**src/rtl/tinyqv_spi_ctrl.sv**
```systemverilog
// tinyqv_spi_ctrl: byte-oriented SPI mode-0 controller.
// Shifts one byte out MSB-first at a programmable SCK rate and captures MISO.
// All outputs are registered.
`timescale 1ns/1ps

module tinyqv_spi_ctrl #(
    parameter int unsigned DIV_WIDTH = 4
) (
    input  logic                 clk,
    input  logic                 rst_n,
    input  logic                 start,
    input  logic [7:0]           data_in,
    input  logic                 dc_in,
    input  logic                 end_txn,
    input  logic [DIV_WIDTH-1:0] divider,
    input  logic                 read_latency,
    input  logic                 spi_miso,
    output logic                 busy,
    output logic [7:0]           data_out,
    output logic                 spi_select,
    output logic                 spi_clk_out,
    output logic                 spi_data_out,
    output logic                 spi_dc
);

    typedef enum logic {
        IDLE  = 1'b0,
        SHIFT = 1'b1
    } state_t;

    state_t               state_q, state_d;
    logic [7:0]           tx_q, tx_d;
    logic [7:0]           rx_q, rx_d;
    logic [2:0]           bit_q, bit_d;
    logic [DIV_WIDTH-1:0] half_q, half_d;
    logic [DIV_WIDTH-1:0] div_q, div_d;
    logic                 end_q, end_d;
    logic                 busy_d;
    logic [7:0]           data_out_d;
    logic                 select_d;
    logic                 sck_d;
    logic                 mosi_d;
    logic                 dc_d;
    logic [7:0]           rx_shift;

    assign rx_shift = {rx_q[6:0], spi_miso};

    // State register.
    always_ff @(posedge clk) begin
        if (!rst_n) begin
            state_q <= IDLE;
        end else begin
            state_q <= state_d;
        end
    end

    // Next-state and next-output logic; every half period ends with an SCK edge.
    always_comb begin
        state_d    = state_q;
        tx_d       = tx_q;
        rx_d       = rx_q;
        bit_d      = bit_q;
        half_d     = half_q;
        div_d      = div_q;
        end_d      = end_q;
        busy_d     = busy;
        data_out_d = data_out;
        select_d   = spi_select;
        sck_d      = spi_clk_out;
        mosi_d     = spi_data_out;
        dc_d       = spi_dc;
        case (state_q)
            IDLE: begin
                if (start) begin
                    state_d  = SHIFT;
                    tx_d     = data_in;
                    rx_d     = 8'h00;
                    bit_d    = 3'd0;
                    half_d   = '0;
                    div_d    = divider;
                    end_d    = end_txn;
                    busy_d   = 1'b1;
                    select_d = 1'b0;
                    sck_d    = 1'b0;
                    mosi_d   = data_in[7];
                    dc_d     = dc_in;
                end
            end
            SHIFT: begin
                if (half_q == div_q) begin
                    half_d = '0;
                    if (!spi_clk_out) begin
                        sck_d = 1'b1;
                        if (!read_latency) begin
                            rx_d = rx_shift;
                        end
                    end else begin
                        sck_d = 1'b0;
                        if (read_latency) begin
                            rx_d = rx_shift;
                        end
                        if (bit_q == 3'd7) begin
                            state_d    = IDLE;
                            busy_d     = 1'b0;
                            data_out_d = read_latency ? rx_shift : rx_q;
                            select_d   = end_q;
                        end else begin
                            bit_d  = bit_q + 3'd1;
                            tx_d   = {tx_q[6:0], 1'b0};
                            mosi_d = tx_q[6];
                        end
                    end
                end else begin
                    half_d = half_q + DIV_WIDTH'(1);
                end
            end
        endcase
    end

    // Datapath and output registers.
    always_ff @(posedge clk) begin
        if (!rst_n) begin
            tx_q         <= 8'h00;
            rx_q         <= 8'h00;
            bit_q        <= 3'd0;
            half_q       <= '0;
            div_q        <= '0;
            end_q        <= 1'b0;
            busy         <= 1'b0;
            data_out     <= 8'h00;
            spi_select   <= 1'b1;
            spi_clk_out  <= 1'b0;
            spi_data_out <= 1'b0;
            spi_dc       <= 1'b0;
        end else begin
            tx_q         <= tx_d;
            rx_q         <= rx_d;
            bit_q        <= bit_d;
            half_q       <= half_d;
            div_q        <= div_d;
            end_q        <= end_d;
            busy         <= busy_d;
            data_out     <= data_out_d;
            spi_select   <= select_d;
            spi_clk_out  <= sck_d;
            spi_data_out <= mosi_d;
            spi_dc       <= dc_d;
        end
    end

endmodule

```
**config.mk**
```make
export PLATFORM = asap7
export DESIGN_NAME = tinyqv_spi_ctrl
export DESIGN_NICKNAME = d
export VERILOG_FILES = /design/src/rtl/tinyqv_spi_ctrl.sv
export SDC_FILE = /design/constraint.sdc
export NUM_CORES = 1
export LEC_CHECK = 0
export BUFFER_PORTS_ARGS = -buffer_cell BUFx2_ASAP7_75t_R
export CAP_MARGIN = 5
export CORE_UTILIZATION = 40
export CORNER = BC
export CTS_BUF_LIST = BUFx4_ASAP7_75t_R BUFx8_ASAP7_75t_R
export DETAILED_ROUTE_END_ITERATION = 10
export PLACE_DENSITY = 0.61
export SLEW_MARGIN = 10
export SYNTH_ARGS = -nofsm -noshare
export SYNTH_HDL_FRONTEND = slang
export SYNTH_SLANG_ARGS = --single-unit
```
**constraint.sdc**
```tcl
# times in ps, capacitances in fF
create_clock -name clk -period 210 [get_ports clk]
set_input_delay 31.5 -clock clk [delete_from_list [all_inputs] [get_ports clk]]
set_output_delay 31.5 -clock clk [all_outputs]
set_load 5 [all_outputs]
```
**asap7_excerpts/config.mk**
```make
# Excerpt of asap7/config.mk
# The design's config.mk overrides what is set with ?=.
export DONT_USE_CELLS          = *x1p*_ASAP7* *xp*_ASAP7*
export DONT_USE_CELLS          += SDF* ICG*
export IO_PLACER_H             ?= M4
export IO_PLACER_V             ?= M5
export MIN_ROUTING_LAYER       ?= M2
export MIN_CLK_ROUTING_LAYER   ?= M4
export MAX_ROUTING_LAYER       ?= M7
```
**asap7_excerpts/tech.lef**
```lef
# Excerpt of asap7/lef/asap7_tech_1x_201209.lef
LAYER M1
  TYPE ROUTING ;
  DIRECTION VERTICAL ;
  PITCH 0.036 ;
  WIDTH 0.018 ;
END M1
LAYER M2
  TYPE ROUTING ;
  DIRECTION HORIZONTAL ;
  WIDTH 0.018 ;
  PITCH 0.045 0.036 ;
END M2
LAYER M3
  TYPE ROUTING ;
  DIRECTION VERTICAL ;
  PITCH 0.036 ;
  WIDTH 0.018 ;
END M3
LAYER M4
  TYPE ROUTING ;
  DIRECTION HORIZONTAL ;
  PITCH 0.048 ;
  WIDTH 0.024 ;
END M4
LAYER M5
  TYPE ROUTING ;
  DIRECTION VERTICAL ;
  PITCH 0.048 ;
  WIDTH 0.024 ;
END M5
LAYER M6
  TYPE ROUTING ;
  DIRECTION HORIZONTAL ;
  PITCH 0.064 ;
  WIDTH 0.032 ;
END M6
LAYER M7
  TYPE ROUTING ;
  DIRECTION VERTICAL ;
  PITCH 0.064 ;
  WIDTH 0.032 ;
  TYPE ROUTING ;
  DIRECTION VERTICAL ;
END M7
# Excerpt of asap7/lef/asap7sc7p5t_28_R_1x_220121a.lef
SITE asap7sc7p5t
  CLASS CORE ;
  SIZE 0.054 BY 0.270 ;
END asap7sc7p5t
```
**asap7_excerpts/setRC.tcl**
```tcl
# Excerpt of asap7/setRC.tcl
# Resistance in kohm and capacitance in fF, per um of wire. Final timing uses extracted values instead.
set_layer_rc -layer M2 -resistance 4.62311E-02 -capacitance 1.84542E-01
set_layer_rc -layer M3 -resistance 3.63251E-02 -capacitance 1.53955E-01
set_layer_rc -layer M4 -resistance 2.03083E-02 -capacitance 1.89434E-01
set_layer_rc -layer M5 -resistance 1.93005E-02 -capacitance 1.71593E-01
set_layer_rc -layer M6 -resistance 1.18619E-02 -capacitance 1.76146E-01
set_layer_rc -layer M7 -resistance 1.25311E-02 -capacitance 1.47030E-01
set_wire_rc -signal -resistance 3.23151E-02 -capacitance 1.73323E-01
set_wire_rc -clock -resistance 5.13971E-02 -capacitance 1.44549E-01
```
**asap7_excerpts/cells.lib**
```liberty
/* Parts of the Liberty data used for synthesis and timing (excerpt, values as in the source). It
   holds, for a selection of cell families, the type with the most instances after synthesis of the
   first run. Some cells of the worst setup path after layout of the first run are included. Some of
   that path's arcs have their delay table, with only the index points near the path's slews and
   loads. Further tables are examples, with their first few index points only. All files have the
   units and conditions of the first. Other cells, attributes and tables are omitted. */
/* asap7/lib/NLDM/asap7sc7p5t_INVBUF_RVT_FF_nldm_220122.lib.gz */
library (asap7sc7p5t_INVBUF_RVT_FF_nldm_211120) {
  delay_model : table_lookup;
  capacitive_load_unit (1,ff);
  leakage_power_unit : "1pW";
  time_unit : "1ps";
  voltage_unit : "1V";
  input_threshold_pct_fall : 50;
  input_threshold_pct_rise : 50;
  nom_temperature : 0;
  nom_voltage : 0.77;
  output_threshold_pct_fall : 50;
  output_threshold_pct_rise : 50;
  slew_lower_threshold_pct_fall : 10;
  slew_lower_threshold_pct_rise : 10;
  slew_upper_threshold_pct_fall : 90;
  slew_upper_threshold_pct_rise : 90;
  operating_conditions (PVT_0P77V_0C) {
    process : 1;
    temperature : 0;
    voltage : 0.77;
  }
  lu_table_template (delay_template_7x7_x1) {
    variable_1 : input_net_transition;
    variable_2 : total_output_net_capacitance;
  }
  cell (BUFx3_ASAP7_75t_R) {
    area : 0.08748;
    pin (Y) {
      direction : output;
      function : "A";
      max_capacitance : 92.16;
      timing () {
        related_pin : "A";
        timing_sense : positive_unate;
        timing_type : combinational;
        cell_fall (delay_template_7x7_x1) {
          index_1 ("10, 20");
          index_2 ("11.52, 23.04");
          values ( \
            "22.91, 31.9999", \
            "26.0084, 35.091" \
          );
        }
      }
    }
    pin (A) {
      direction : input;
      capacitance : 0.693513;
    }
  }
  cell (INVx1_ASAP7_75t_R) {
    area : 0.04374;
    leakage_power () {
      value : 32.6162;
    }
    pin (Y) {
      direction : output;
      function : "!A";
      max_capacitance : 46.08;
    }
    pin (A) {
      direction : input;
      capacitance : 0.683716;
    }
  }
}
/* asap7/lib/NLDM/asap7sc7p5t_OA_RVT_FF_nldm_211120.lib.gz */
library (asap7sc7p5t_OA_RVT_FF_nldm_211120) {
  lu_table_template (delay_template_7x7_x1) {
    variable_1 : input_net_transition;
    variable_2 : total_output_net_capacitance;
  }
  power_lut_template (power_template_7x7_x1) {
    variable_1 : input_transition_time;
    variable_2 : total_output_net_capacitance;
  }
  cell (OA211x2_ASAP7_75t_R) {
    area : 0.11664;
    leakage_power () {
      value : 109.87;
    }
    pin (Y) {
      direction : output;
      function : "(A1 * B * C) + (A2 * B * C)";
      max_capacitance : 92.16;
      timing () {
        related_pin : "A2";
        timing_sense : positive_unate;
        timing_type : combinational;
        cell_rise (delay_template_7x7_x1) {
          index_1 ("10, 20, 40, 80");
          index_2 ("1.44, 2.88, 5.76");
          values ( \
            "20.1129, 22.9737, 27.7527", \
            "22.9453, 25.7867, 30.5321", \
            "27.1119, 30.025, 34.8583", \
            "32.6219, 35.5712, 40.3539" \
          );
        }
      }
      internal_power () {
        related_pin : "C";
        when : "(!A1 * A2 * B)";
        rise_power (power_template_7x7_x1) {
          index_1 ("5, 10, 20");
          index_2 ("1.44, 2.88, 5.76");
          values ( \
            "0.241871, 0.248194, 0.257926", \
            "0.239628, 0.245737, 0.255553", \
            "0.236844, 0.242005, 0.245015" \
          );
        }
      }
    }
    pin (A1) {
      direction : input;
      capacitance : 0.541166;
    }
    pin (A2) {
      direction : input;
      capacitance : 0.570419;
    }
    pin (B) {
      direction : input;
      capacitance : 0.437017;
    }
    pin (C) {
      direction : input;
      capacitance : 0.447261;
    }
  }
}
/* asap7/lib/NLDM/asap7sc7p5t_SIMPLE_RVT_FF_nldm_211120.lib.gz */
library (asap7sc7p5t_SIMPLE_RVT_FF_nldm_250407) {
  lu_table_template (delay_template_7x7) {
    variable_1 : input_net_transition;
    variable_2 : total_output_net_capacitance;
  }
  cell (NOR2x2_ASAP7_75t_R) {
    area : 0.1458;
    pin (Y) {
      direction : output;
      function : "(!A * !B)";
      max_capacitance : 92.16;
      timing () {
        related_pin : "B";
        timing_sense : negative_unate;
        timing_type : combinational;
        cell_rise (delay_template_7x7) {
          index_1 ("20, 40");
          index_2 ("5.76, 11.52");
          values ( \
            "16.54, 24.08", \
            "21.14, 30.3126" \
          );
        }
      }
    }
    pin (A) {
      direction : input;
      capacitance : 2.10831;
    }
    pin (B) {
      direction : input;
      capacitance : 2.22658;
    }
  }
  cell (OR5x1_ASAP7_75t_R) {
    area : 0.11664;
    pin (Y) {
      direction : output;
      function : "(A) + (B) + (C) + (D) + (E)";
      max_capacitance : 46.08;
      timing () {
        related_pin : "D";
        timing_sense : positive_unate;
        timing_type : combinational;
        cell_fall (delay_template_7x7) {
          index_1 ("10, 20");
          index_2 ("1.44, 2.88");
          values ( \
            "35.1254, 40.2692", \
            "36.7786, 41.9195" \
          );
        }
      }
    }
    pin (A) {
      direction : input;
      capacitance : 0.56734;
    }
    pin (B) {
      direction : input;
      capacitance : 0.522478;
    }
    pin (C) {
      direction : input;
      capacitance : 0.520474;
    }
    pin (D) {
      direction : input;
      capacitance : 0.52088;
    }
    pin (E) {
      direction : input;
      capacitance : 0.561649;
    }
  }
  cell (XOR2x2_ASAP7_75t_R) {
    area : 0.16038;
    pin (Y) {
      direction : output;
      function : "(A * !B) + (!A * B)";
      max_capacitance : 92.16;
      timing () {
        related_pin : "B";
        timing_sense : non_unate;
        timing_type : combinational;
        cell_fall (delay_template_7x7) {
          index_1 ("10, 20, 40");
          index_2 ("1.44, 2.88, 5.76");
          values ( \
            "19.9638, 22.5394, 26.7768", \
            "22.293, 24.8665, 29.104", \
            "26.215, 28.8467, 33.1533" \
          );
        }
      }
    }
    pin (A) {
      direction : input;
      capacitance : 0.995826;
    }
    pin (B) {
      direction : input;
      capacitance : 1.08174;
    }
  }
}
/* asap7/lib/NLDM/asap7sc7p5t_SEQ_RVT_FF_nldm_220123.lib */
library (asap7sc7p5t_SEQ_RVT_FF_nldm_220123) {
  power_lut_template (passive_power_template_7x1) {
    variable_1 : input_transition_time;
  }
  cell (DFFHQNx1_ASAP7_75t_R) {
    area : 0.2916;
    leakage_power () {
      value : 150.698;
    }
    pin (QN) {
      direction : output;
      function : "IQN";
      max_capacitance : 46.08;
    }
    pin (CLK) {
      direction : input;
      capacitance : 0.52201;
      internal_power () {
        when : "(!D * !QN)";
        fall_power (passive_power_template_7x1) {
          index_1 ("5, 10");
          values ( \
            "0.729938, 0.724046" \
          );
        }
      }
    }
    pin (D) {
      direction : input;
      capacitance : 0.62135;
    }
    ff (IQN,IQNN) {
      clocked_on : "CLK";
      next_state : "!D";
    }
  }
}
```
# After elaboration in Yosys (flattened, before gate mapping)
# Cells that the tools add are included.
# classes
add_sub_neg,2
eq_ne,8
mux,42
bitwise,1
reduce_logical,6
# ops
cell,count
$mux 8,5
$mux 7,4
$mux 1,18
$pmux 8 s2,1
$pmux 7 s2,1
$mux 3,4
$reduce_and 4->1,3
$pmux 1 s2,5
$mux 4,2
$pmux 4 s2,1
$ne 2x2->1 const B,3
$pmux 3 s2,1
$add 4x1->4 const B,1
$eq 4x4->1,1
$ne 2x1->1 const B,2
$reduce_and 2->1,2
$add 3x1->3 const B,1
$eq 3x3->1 const B,1
$ne 3x3->1 const B,1
$reduce_and 3->1,1
$not 1->1,1
# word_totals
register_bits,41
in_bits,19
output_inout_bits,13
elab_cells,72

# Logic depth before layout (Yosys ltp)
# Gate-level depths: netlist of the first run.
# logic_depth
ltp_word,5
ltp_mapped,6
ltp_nobuf,4

# Worst setup path before layout of the first run
# No wires, ideal clock.
# synth_timing
path_kind,register to register
startpoint,register half_q[0]
endpoint,register data_out[0]
setup_time_ps,15.2
arrival_ps,176.3
required_ps,194.8
setup_slack_ps,18.5
path_stages_with_launch,6
n_path_buf,1
synth_period_minus_slack_ps,191.5
path_cell_list,DFFHQNx1 > XOR2x2 > OR5x1 > BUFx6f > NOR2x2 > OA211x2
# synth_via
elab_chain_cells,2
# synth_lines
item,line,source
start: declaration,35,"logic [DIV_WIDTH-1:0] half_q, half_d;"
start signal: assignment,139,half_q <= half_d;
$eq 4x4->1,90,if (half_q == div_q) begin
$reduce_and 4->1 (no line),n/a,
end signal: assignment,143,data_out <= data_out_d;
end: declaration,19,"output logic [7:0] data_out,"
# No other way between the ends.
# A chain may end at the register's enable or synchronous reset.

# Worst setup path after layout of the first run
# layout_timing
startpoint,register half_q[3]
endpoint,register data_out[0]
# The elaborated chain is that of the path after synthesis.

# The excerpt's cells in the synthesized netlist of the first run
# synth_cells_by_type
cell_type,count,total_area_um2
DFFHQNx1,41,11.956
OA211x2,39,4.549
INVx1,31,1.356
XOR2x2,4,0.642
BUFx3,3,0.262
OR5x1,2,0.233
NOR2x2,1,0.146
types not in the excerpt (21),136,13.618
total,257,32.761

# Cell delays on the worst setup path of the routed design of the first run
# Extracted parasitics: loads include the wires, and delays are computed at the effective capacitance, not at the whole load.
# layout_path_start
path_kind,register to register
launch_clock_arrival_ps,42.8
# layout_path_arcs
cell_type,arc,edges,input_wire_delay_ps,input_transition_ps,fanout,output_load_fF,cell_delay_ps
DFFHQNx1,CLK -> QN,rise -> rise,0.0,18.9,4,3.71,48.8
XOR2x2,B -> Y,rise -> fall,0.4,31.4,3,2.04,25.5
OR5x1,D -> Y,fall -> fall,0.2,10.5,2,2.11,37.5
BUFx3,A -> Y,fall -> fall,0.2,19.2,21,17.26,28.9
NOR2x2,B -> Y,fall -> rise,3.3,35.6,10,8.26,23.8
OA211x2,A2 -> Y,rise -> rise,0.5,35.3,1,0.65,24.6
# layout_path_end
arrival_ps,236.6
required_ps,244.8
setup_slack_ps,8.2

==> summary.log, run 1 <==
qor: synth.post_synthesis_compound_gate_area_fraction 0.306
qor: worst_setup_path.timing_worst_setup_path_type flop to flop
qor: routing.routed_wire_length 596 um
qor: worst_setup_path.cp-end-kind flop
qor: placed_design.globalplace.congestion 0.509
qor: synth.synthesis.yosys.warnings 1
qor: timing.slew_violations 0
qor: timing.final.period_utilization 0.961
qor: run.drv.max_cap_violation_count 0
qor: power.vdd.ir_drop.worst 3.77 mV
qor: clock_network.cts.clk_slew.worst_paths 19 ps
qor: floorplan.dieHeight 11.1 um
qor: layout.layout-drive-gt1-share 0.394
qor: floorplan.die_width 11.1 um
qor: worst_setup_path.cp_max_fo 21
qor: routing.m2Wirelength 257 um
qor: synth.ys_ff_latch 41
qor: synth.yosys.area_share.simple 0.198
qor: synth.flip_flop_cell_with_the_highest_count_after_synthesis DFFHQNx1_ASAP7_75t_R
qor: floorplan.fp-row-count 33
qor: synth.synth_top_cell_by_area DFFHQNx1_ASAP7_75t_R
qor: routing.drc 0
qor: routing.routed-via-count 2,352
qor: routing.routed-wl-m4 42 um
qor: global_route.grtUsageTotal 0.0621
qor: placed_design.pre_cts_ws 7.43 ps
qor: placed_design.port_buffers 31
qor: min_path.hold_path_class input port to flop
qor: clock_network.clock_tree.htree_level_count 2
qor: floorplan.coreArea 80.4 um^2
qor: synth.synth.avg_cell_area 0.127 um^2
qor: synth.post_synth_top_area_share 0.365
qor: timing.clock.fmax 4960 MHz
qor: timing.unrepaired_setup_endpoints_after_global_routing no
qor: floorplan.die_area 122 um^2
qor: clock_network.cts_root_buf BUFx4_ASAP7_75t_R
qor: routing.routedWlPerCell 1.69 um
qor: routing.ant_nets 0
qor: clock_network.cts.path.max_buffers 2
qor: synth.postSynthCellCount 257
qor: clock_network.numCtsBuffers 5
qor: synth.postSynth.asyncResetShare 0
qor: synth.synth-xor-area-share 0.0392
qor: timing.fin_worst_skew 3.07 ps
qor: synth.synth.area.top_cells DFFHQNx1_ASAP7_75t_R (36%), OA211x2_ASAP7_75t_R (14%), NAND2x1_ASAP7_75t_R (7.7%)
qor: power.power_density 17,000 mW/mm^2
qor: floorplan.initial_utilization 0.408
qor: global_route.maximum_number_of_pins_on_one_net_before_global_route_repair 28
qor: worst_setup_path.timing.critical_path.arrival 237 ps
qor: layout.area_delta_synth_final 13.8%
qor: layout.finish.net_count 305
qor: layout.ant_diodes 0
qor: synth.synth_seq_area_share 0.365
qor: placed_design.detailed_place_hpwl 424 um
qor: timing.setup_tns 0 ps
qor: global_route.grt_pass1_vias 2,270
qor: routing.firstDrtPassIters 4
qor: timing.final.setup.worst_slack 8.22 ps
qor: clock_network.cts_tree done
qor: synth.largest_family_of_logic_cells_by_synthesized_area compound AO/OA/AOI/OAI gates
qor: global_route.grt_pass1_wl 991 um
qor: routing.first_iter_violations 91
qor: worst_setup_path.critical_path.startpoint_type flop
qor: floorplan.floorplan.io_pins 32
qor: synth.synthDistinctLibCells 28
qor: power.report.power.total 633 uW
qor: timing.worst_pin_slew 88.7 ps
qor: clock_network.postCtsHoldBufs 0
qor: layout.final_cell_count_no_fill 353
qor: global_route.total_grt_overflow 0
qor: routing.m3WireLength 276 um
qor: worst_setup_path.critical_path_required 245 ps
qor: routing.detail_route.vias_per_cell 6.66
qor: timing.layout_min_cycle_time 202 ps
qor: synth.synth_adder_area_share 0
qor: clock_network.sinks_on_the_clock_net 41
qor: clock_network.worstSkewPairLatency 43 ps
qor: power.p_leak 0.0231 uW
qor: status.status complete, no violations
qor: placed_design.dpl.cell_count 345
qor: placed_design.placement.cell_area 36.4 um^2
qor: synth.synth.net_count 276
qor: layout.stdcell_area 37.3 um^2
qor: clock_network.post_cts_resize_count 0
qor: clock_network.cts_setup_buffers 0
qor: timing.timing.max_slew.rel_slack 0.723
qor: timing.hold_viol 0
qor: timing.setup_violations 0
qor: synth.post_synth_instance_area 32.8 um^2
[worst paths after layout]
| kind | from | endpoint | slack (ps) | cells after the start |
|---|---|---|---|---|
| setup / recovery | half_q[3] | data_out[0] | 8 | 5 |
| hold / removal | start | bit_q[2] | 2 | 2 |
| setup reg to reg | half_q[3] | data_out[0] | 8 | 5 |
| hold reg to reg | bit_q[2] | bit_q[2] | 43 | 1 |
[logic make-up after synthesis]
group / count (synthesis)
AO/OA/AOI/OAI: 88
XOR/XNOR: 8
buffers and inverters: 52
flip-flops: 41
AND/OR/NAND/NOR: 68
[registers in the layout, summed over array words and instances, names as in the netlist]
name,count
state_q,1
div_q,4
spi_clk_out,1
end_q,1
rx_q,8
tx_q,7
data_out,8
half_q,4
bit_q,3
spi_select,1
spi_dc,1
spi_data_out,1
busy,1
[per-layer routing]
metal | up-vias | part of all wire | GRT usage
M1 | 968 | - | -
M2 | 1254 | 0.43 | 0.147
M3 | 107 | 0.46 | 0.117
M4 | 23 | 0.070 | 0.0200
M5 | 0 | 0.032 | 0.0198
M6 | 0 | 0 | 0
M7 | - | 0 | 0
[layout by cell type, fill, tap and decap left out, drive strengths merged]
cell,netlist,layout
OR2,2,2
AND2,3,3
OA21,9,9
AO32,3,3
OR3,7,7
BUF,21,50
DFFHQN,41,41
AOI21,1,1
AO21,23,23
INV,31,32
AO22,1,1
OR5,2,2
AOI221,1,1
NOR3,3,3
XNOR2,4,4
AND5,2,2
NOR2,4,4
OR4,1,1
AND4,9,9
NAND2,29,29
XOR2,4,4
AND3,6,6
OAI21,3,3
OA211,39,39
AOI211,8,8
[worst max-delay path: stages, from the launching register on]
cell                  delay, ps
DFFHQNx1_ASAP7_75t_R         49
XOR2x2_ASAP7_75t_R           26
OR5x1_ASAP7_75t_R            38
BUFx3_ASAP7_75t_R            29
NOR2x2_ASAP7_75t_R           24
OA211x2_ASAP7_75t_R          25
[cell usage after synthesis, types with 2 or more instances]
library cell / n
INVx1_ASAP7_75t_R: 31
DFFHQNx1_ASAP7_75t_R: 41
AND5x1_ASAP7_75t_R: 2
AOI211x1_ASAP7_75t_R: 8
AO21x1_ASAP7_75t_R: 23
OA211x2_ASAP7_75t_R: 39
AO32x1_ASAP7_75t_R: 3
OR2x2_ASAP7_75t_R: 2
NAND2x1_ASAP7_75t_R: 29
AND3x1_ASAP7_75t_R: 6
XNOR2x2_ASAP7_75t_R: 4
OR3x1_ASAP7_75t_R: 7
OR5x1_ASAP7_75t_R: 2
NOR2x1_ASAP7_75t_R: 3
BUFx2_ASAP7_75t_R: 17
NOR3x1_ASAP7_75t_R: 3
OA21x2_ASAP7_75t_R: 9
OAI21x1_ASAP7_75t_R: 3
AND2x2_ASAP7_75t_R: 3
AND4x1_ASAP7_75t_R: 9
XOR2x2_ASAP7_75t_R: 4
BUFx3_ASAP7_75t_R: 3
[stage by stage]
step	utilization	hold slack, ps
finish	0.464	1.96
global route	0.464	2.14
CTS	0.464	1.85
detailed placement	0.453	42.6
global placement	0.453	42.0
floorplan	-	33.0
[report_power, final]
group	leakage, uW	switching [uW]	total (uW)	internal (uW)
sequential	0.00667	8.46	317	308
combinational	0.0157	64.4	124	59.5
clock	0.000658	99.8	192	92.2
[layout make-up]
cell class              count  area (um^2)
clock buffers               7        0.787
well taps                  66         1.92
fillers                   439         43.1
multi-input cells         164         17.8
clock inverters             1       0.0729
flip-flops and latches     41         12.0
inverters                  31         1.36
repair buffers             43         3.37
(Power assumes the default switching activity.)
==> run 2: changes to the inputs <==
--- a/config.mk
+++ b/config.mk
@@ -11,6 +11,7 @@
 export CORNER = BC
 export CTS_BUF_LIST = BUFx4_ASAP7_75t_R BUFx8_ASAP7_75t_R
 export DETAILED_ROUTE_END_ITERATION = 10
+export HOLD_SLACK_MARGIN = 5.0
 export PLACE_DENSITY = 0.61
 export SLEW_MARGIN = 10
 export SYNTH_ARGS = -nofsm -noshare
==> summary.log, run 2 (same netlist as run 1, synthesis figures left out) <==
qor: clock_network.cts_root_buf BUFx4_ASAP7_75t_R
qor: layout.layout.area.seq 12.0 um^2
qor: layout.final_common_cell DFFHQNx1_ASAP7_75t_R
qor: timing.worst_pin_slew 88.6 ps
qor: power.power_density 16,900 mW/mm^2
qor: power.vdd.ir_drop.worst 3.77 mV
qor: run.drv.max_cap_violation_count 0
qor: layout.reg_top3 data_out x8, rx_q x8, tx_q x7
qor: routing.drc 0
qor: timing.timing.max_slew.rel_slack 0.723
qor: floorplan.initial_utilization 0.408
qor: worst_setup_path.timing.critical_path.arrival 235 ps
qor: global_route.total_grt_overflow 0
qor: routing.routedWlPerCell 1.68 um
qor: global_route.grt_pass1_wl 993 um
qor: worst_setup_path.timing_worst_setup_path_type flop to flop
qor: worst_setup_path.critical_path_required 245 ps
qor: floorplan.fp-row-count 33
qor: routing.first_iter_violations 100
qor: clock_network.post_cts_resize_count 0
qor: global_route.grt_pass1_vias 2,276
qor: worst_setup_path.cp_max_fo 21
qor: status.status complete, no violations
qor: floorplan.dieHeight 11.1 um
qor: clock_network.cts_tree done
qor: min_path.hold_path_class input port to flop
qor: floorplan.coreArea 80.4 um^2
qor: routing.routed_wire_length 596 um
qor: routing.detail_route.vias_per_cell 6.73
qor: timing.layout_min_cycle_time 200 ps
qor: floorplan.die_area 122 um^2
qor: routing.firstDrtPassIters 4
qor: layout.finish.net_count 306
qor: global_route.grtUsageTotal 0.0622
qor: placed_design.dpl.cell_count 345
qor: timing.final.period_utilization 0.954
qor: layout.area_delta_synth_final 14.0%
qor: floorplan.die_width 11.1 um
qor: clock_network.cts.path.max_buffers 2
qor: clock_network.worstSkewPairLatency 42 ps
qor: worst_setup_path.cp-end-kind flop
qor: timing.slew_violations 0
qor: clock_network.clock_tree.htree_level_count 2
qor: layout.final_cell_count_no_fill 354
qor: timing.setup_tns 0 ps
qor: power.p_leak 0.0231 uW
qor: clock_network.numCtsBuffers 5
qor: routing.ant_nets 0
qor: layout.fill_cells 440
qor: clock_network.cts.clk_slew.worst_paths 19 ps
qor: placed_design.globalplace.congestion 0.509
qor: timing.setup_violations 0
qor: clock_network.sinks_on_the_clock_net 41
qor: layout.layout-drive-gt1-share 0.396
qor: timing.unrepaired_setup_endpoints_after_global_routing no
qor: global_route.maximum_number_of_pins_on_one_net_before_global_route_repair 28
qor: timing.hold_viol 0
qor: layout.ant_diodes 0
qor: layout.multi_input_gate_area 17.8 um^2
qor: floorplan.floorplan.io_pins 32
qor: routing.routed-via-count 2,384
qor: worst_setup_path.critical_path.startpoint_type flop
qor: placed_design.port_buffers 31
qor: layout.most-common-layout-cells DFFHQNx1_ASAP7_75t_R (41), OA211x2_ASAP7_75t_R (39), BUFx2_ASAP7_75t_R (32), INVx1_ASAP7_75t_R (31), NAND2x1_ASAP7_75t_R (29)
qor: timing.fin_worst_skew 2.74 ps
qor: placed_design.detailed_place_hpwl 424 um
qor: timing.clock.fmax 4990 MHz
run 2: cell count changes in the layout (fill, tap and decap cells not counted), sizes merged:
cell,previous run,this run
BUF,50,51
run 2: layout make-up:
type / instances / area share
Sequential cell: 41 / 0.320
Multi-Input combinational cell: 164 / 0.477
Clock buffer: 7 / 0.0211
Clock inverter: 1 / 0.00195
Timing Repair Buffer: 44 / 0.0922
Tap cell: 66 / 0.0515
Inverter: 31 / 0.0363
run 2: per-layer routing:
| layer | GRT usage | wire length [um] | vias to the layer above |
|---|---|---|---|
| M1 | - | - | 970 |
| M2 | 0.147 | 263 | 1280 |
| M3 | 0.117 | 271 | 111 |
| M4 | 0.0200 | 41 | 23 |
| M5 | 0.0201 | 20 | 0 |
| M6 | 0 | 0 | 0 |
| M7 | 0 | 0 | - |
run 2: per-stage QoR:
| step | total power [uW] | setup slack, ps | util | area, um^2 | hold slack, ps |
|---|---|---|---|---|---|
| CTS | 637 | 10.8 | 0.465 | 37.3 | 6.97 |
| floorplan | 432 | 18.5 | - | 32.8 | 33.0 |
| detailed placement | 452 | 7.43 | 0.453 | 36.4 | 42.6 |
| global route | 649 | 3.14 | 0.465 | 37.3 | 5.88 |
| finish | 632 | 9.72 | 0.465 | 37.3 | 7.16 |
| global placement | 452 | 9.01 | 0.453 | 36.4 | 42.0 |
run 2: power by group:
part | leakage (uW) | switching [uW] | total, uW | internal (uW)
combinational | 0.0158 | 64.6 | 124 | 59.9
clock | 0.000658 | 98.8 | 191 | 92.2
sequential | 0.00667 | 8.39 | 317 | 308
run 2: worst max-delay path, cell delays in order (launching register included):
cell and delay, ps:
DFFHQNx1_ASAP7_75t_R 49, XOR2x2_ASAP7_75t_R 26, OR5x1_ASAP7_75t_R 38, BUFx3_ASAP7_75t_R 29
NOR2x2_ASAP7_75t_R 24, OA211x2_ASAP7_75t_R 25
run 2: timing repair:
item,CTS,global route
hold buffers,1,0
setup buffers,0,0
hold endpoints to repair,1,0
setup endpoints to repair,0,0
run 2: path summary, 6_finish.rpt:
path | start | endpoint | slack [ps] | depth (start not counted)
min | divider[3] | div_q[3] | 7 | 2
max | half_q[3] | data_out[0] | 10 | 5
max reg2reg | half_q[3] | data_out[0] | 10 | 5
min reg2reg | bit_q[2] | bit_q[2] | 43 | 1
==> run 3: changes to the inputs <==
--- a/config.mk
+++ b/config.mk
@@ -9,7 +9,6 @@
 export CAP_MARGIN = 5
 export CORE_UTILIZATION = 40
 export CORNER = BC
-export CTS_BUF_LIST = BUFx4_ASAP7_75t_R BUFx8_ASAP7_75t_R
 export DETAILED_ROUTE_END_ITERATION = 10
 export HOLD_SLACK_MARGIN = 5.0
 export PLACE_DENSITY = 0.61
==> summary.log, run 3 (same netlist as run 1, synthesis figures left out) <==
qor: layout.final_common_cell DFFHQNx1_ASAP7_75t_R
qor: run.drv.max_cap_violation_count 0
qor: layout.finish.net_count 306
qor: placed_design.port_buffers 31
qor: worst_setup_path.cp-end-kind flop
qor: clock_network.post_cts_resize_count 0
qor: placed_design.dpl.cell_count 345
qor: min_path.hold_path_class input port to flop
qor: power.power_density 16,000 mW/mm^2
qor: timing.final.period_utilization 0.969
qor: timing.slew_violations 0
qor: timing.worst_pin_slew 89.7 ps
qor: floorplan.fp-row-count 33
qor: layout.most-common-layout-cells DFFHQNx1_ASAP7_75t_R (41), OA211x2_ASAP7_75t_R (39), BUFx2_ASAP7_75t_R (38), INVx1_ASAP7_75t_R (31), NAND2x1_ASAP7_75t_R (29)
qor: layout.area_delta_synth_final 13.3%
qor: routing.first_iter_violations 92
qor: global_route.total_grt_overflow 0
qor: status.status complete, no violations
qor: layout.fill_cells 441
qor: floorplan.die_width 11.1 um
qor: floorplan.die_area 122 um^2
qor: routing.routed-via-count 2,358
qor: timing.layout_min_cycle_time 204 ps
qor: placed_design.placement.cell_area 36.4 um^2
qor: timing.unrepaired_setup_endpoints_after_global_routing no
qor: global_route.grt_pass1_wl 992 um
qor: global_route.grtUsageTotal 0.0623
qor: clock_network.worstSkewPairLatency 40 ps
qor: worst_setup_path.cp_max_fo 21
qor: layout.ant_diodes 0
qor: global_route.maximum_number_of_pins_on_one_net_before_global_route_repair 28
qor: routing.routedWlPerCell 1.69 um
qor: floorplan.coreArea 80.4 um^2
qor: power.vdd.ir_drop.worst 3.02 mV
qor: floorplan.initial_utilization 0.408
qor: layout.final_cell_count_no_fill 354
qor: worst_setup_path.critical_path.startpoint_type flop
qor: timing.setup_tns 0 ps
qor: layout.post-route-util 0.462
qor: power.p_leak 0.0228 uW
qor: worst_setup_path.r2r_cells 5
qor: clock_network.sinks_on_the_clock_net 41
qor: layout.layout.area.seq 12.0 um^2
qor: placed_design.globalplace.congestion 0.509
qor: power.report.power.total 593 uW
qor: min_path.whs_path_depth 2
qor: timing.timing.max_slew.rel_slack 0.720
qor: timing.setup_violations 0
qor: layout.reg_top3 data_out x8, rx_q x8, tx_q x7
qor: floorplan.floorplan.io_pins 32
qor: floorplan.dieHeight 11.1 um
qor: clock_network.cts.path.max_buffers 2
qor: worst_setup_path.timing.critical_path.arrival 236 ps
qor: worst_setup_path.timing_worst_setup_path_type flop to flop
qor: timing.clock.fmax 4910 MHz
qor: layout.layout-drive-gt1-share 0.396
qor: clock_network.clock_tree.htree_level_count 2
qor: clock_network.numCtsBuffers 5
qor: global_route.grt_pass1_vias 2,269
qor: routing.drc 0
qor: timing.hold_viol 0
qor: layout.stdcell_area 37.1 um^2
qor: layout.multi_input_gate_area 17.8 um^2
qor: routing.detail_route.vias_per_cell 6.66
qor: routing.routed_wire_length 599 um
qor: routing.firstDrtPassIters 4
qor: clock_network.cts.clk_slew.worst_paths 29 ps
qor: placed_design.detailed_place_hpwl 424 um
qor: timing.fin_worst_skew 4.06 ps
qor: routing.ant_nets 0
qor: worst_setup_path.critical_path_required 243 ps
qor: clock_network.cts_tree done
qor: clock_network.cts_root_buf BUFx2_ASAP7_75t_R
## run 3: cell count changes in the layout (fill, tap and decap cells not counted)
cell,delta
BUFx2_ASAP7_75t_R,+6
BUFx4_ASAP7_75t_R,-6
BUFx4f_ASAP7_75t_R,+1
BUFx8_ASAP7_75t_R,-1
## run 3: repair_timing
item | 4_1_cts | 5_1_grt
hold buffers | 1 | 0
hold endpoints to repair | 1 | 0
setup endpoints to repair | 0 | 0
setup buffers | 0 | 0
## run 3: path summary, 6_finish.rpt
kind	from	slack (ps)	to
worst max-delay path	half_q[3]	6	data_out[0]
worst min-delay path	divider[3]	8	div_q[3]
worst max register to register	half_q[3]	6	data_out[0]
worst min register to register	bit_q[2]	44	bit_q[2]
## run 3: report_power, final
group	internal [uW]	switching (uW)	total (uW)
clock network	52.5	99.7	152
registers	308	8.42	316
logic	59.9	64.6	124
## run 3: cell type report
class	instances	share of cell area
inverters	31	0.0365
clock buffers	7	0.0149
well taps	66	0.0519
flip-flops and latches	41	0.322
clock inverters	1	0.00196
multi-input cells	164	0.480
repair buffers	44	0.0927
## run 3: stage by stage
step | hold WS [ps] | worst slack (ps)
after CTS | 7.60 | 7.66
after floorplan | 33.0 | 18.5
after global placement | 42.0 | 9.01
final | 8.27 | 6.42
after global routing | 6.04 | 0.166
after detailed placement | 42.6 | 7.43
## run 3: layer usage
metal | GRT usage | wire (um) | vias to the layer above
M5 | 0.0212 | 20 | 0
M1 | - | - | 970
M3 | 0.117 | 276 | 104
M6 | 0 | 0 | 0
M4 | 0.0200 | 42 | 23
M7 | 0 | 0 | -
M2 | 0.147 | 260 | 1261
## run 3: critical path: stages, from the launching register on
cell and delay [ps]:
DFFHQNx1_ASAP7_75t_R 51, XOR2x2_ASAP7_75t_R 26, OR5x1_ASAP7_75t_R 38, BUFx3_ASAP7_75t_R 29, NOR2x2_ASAP7_75t_R 24, OA211x2_ASAP7_75t_R 25
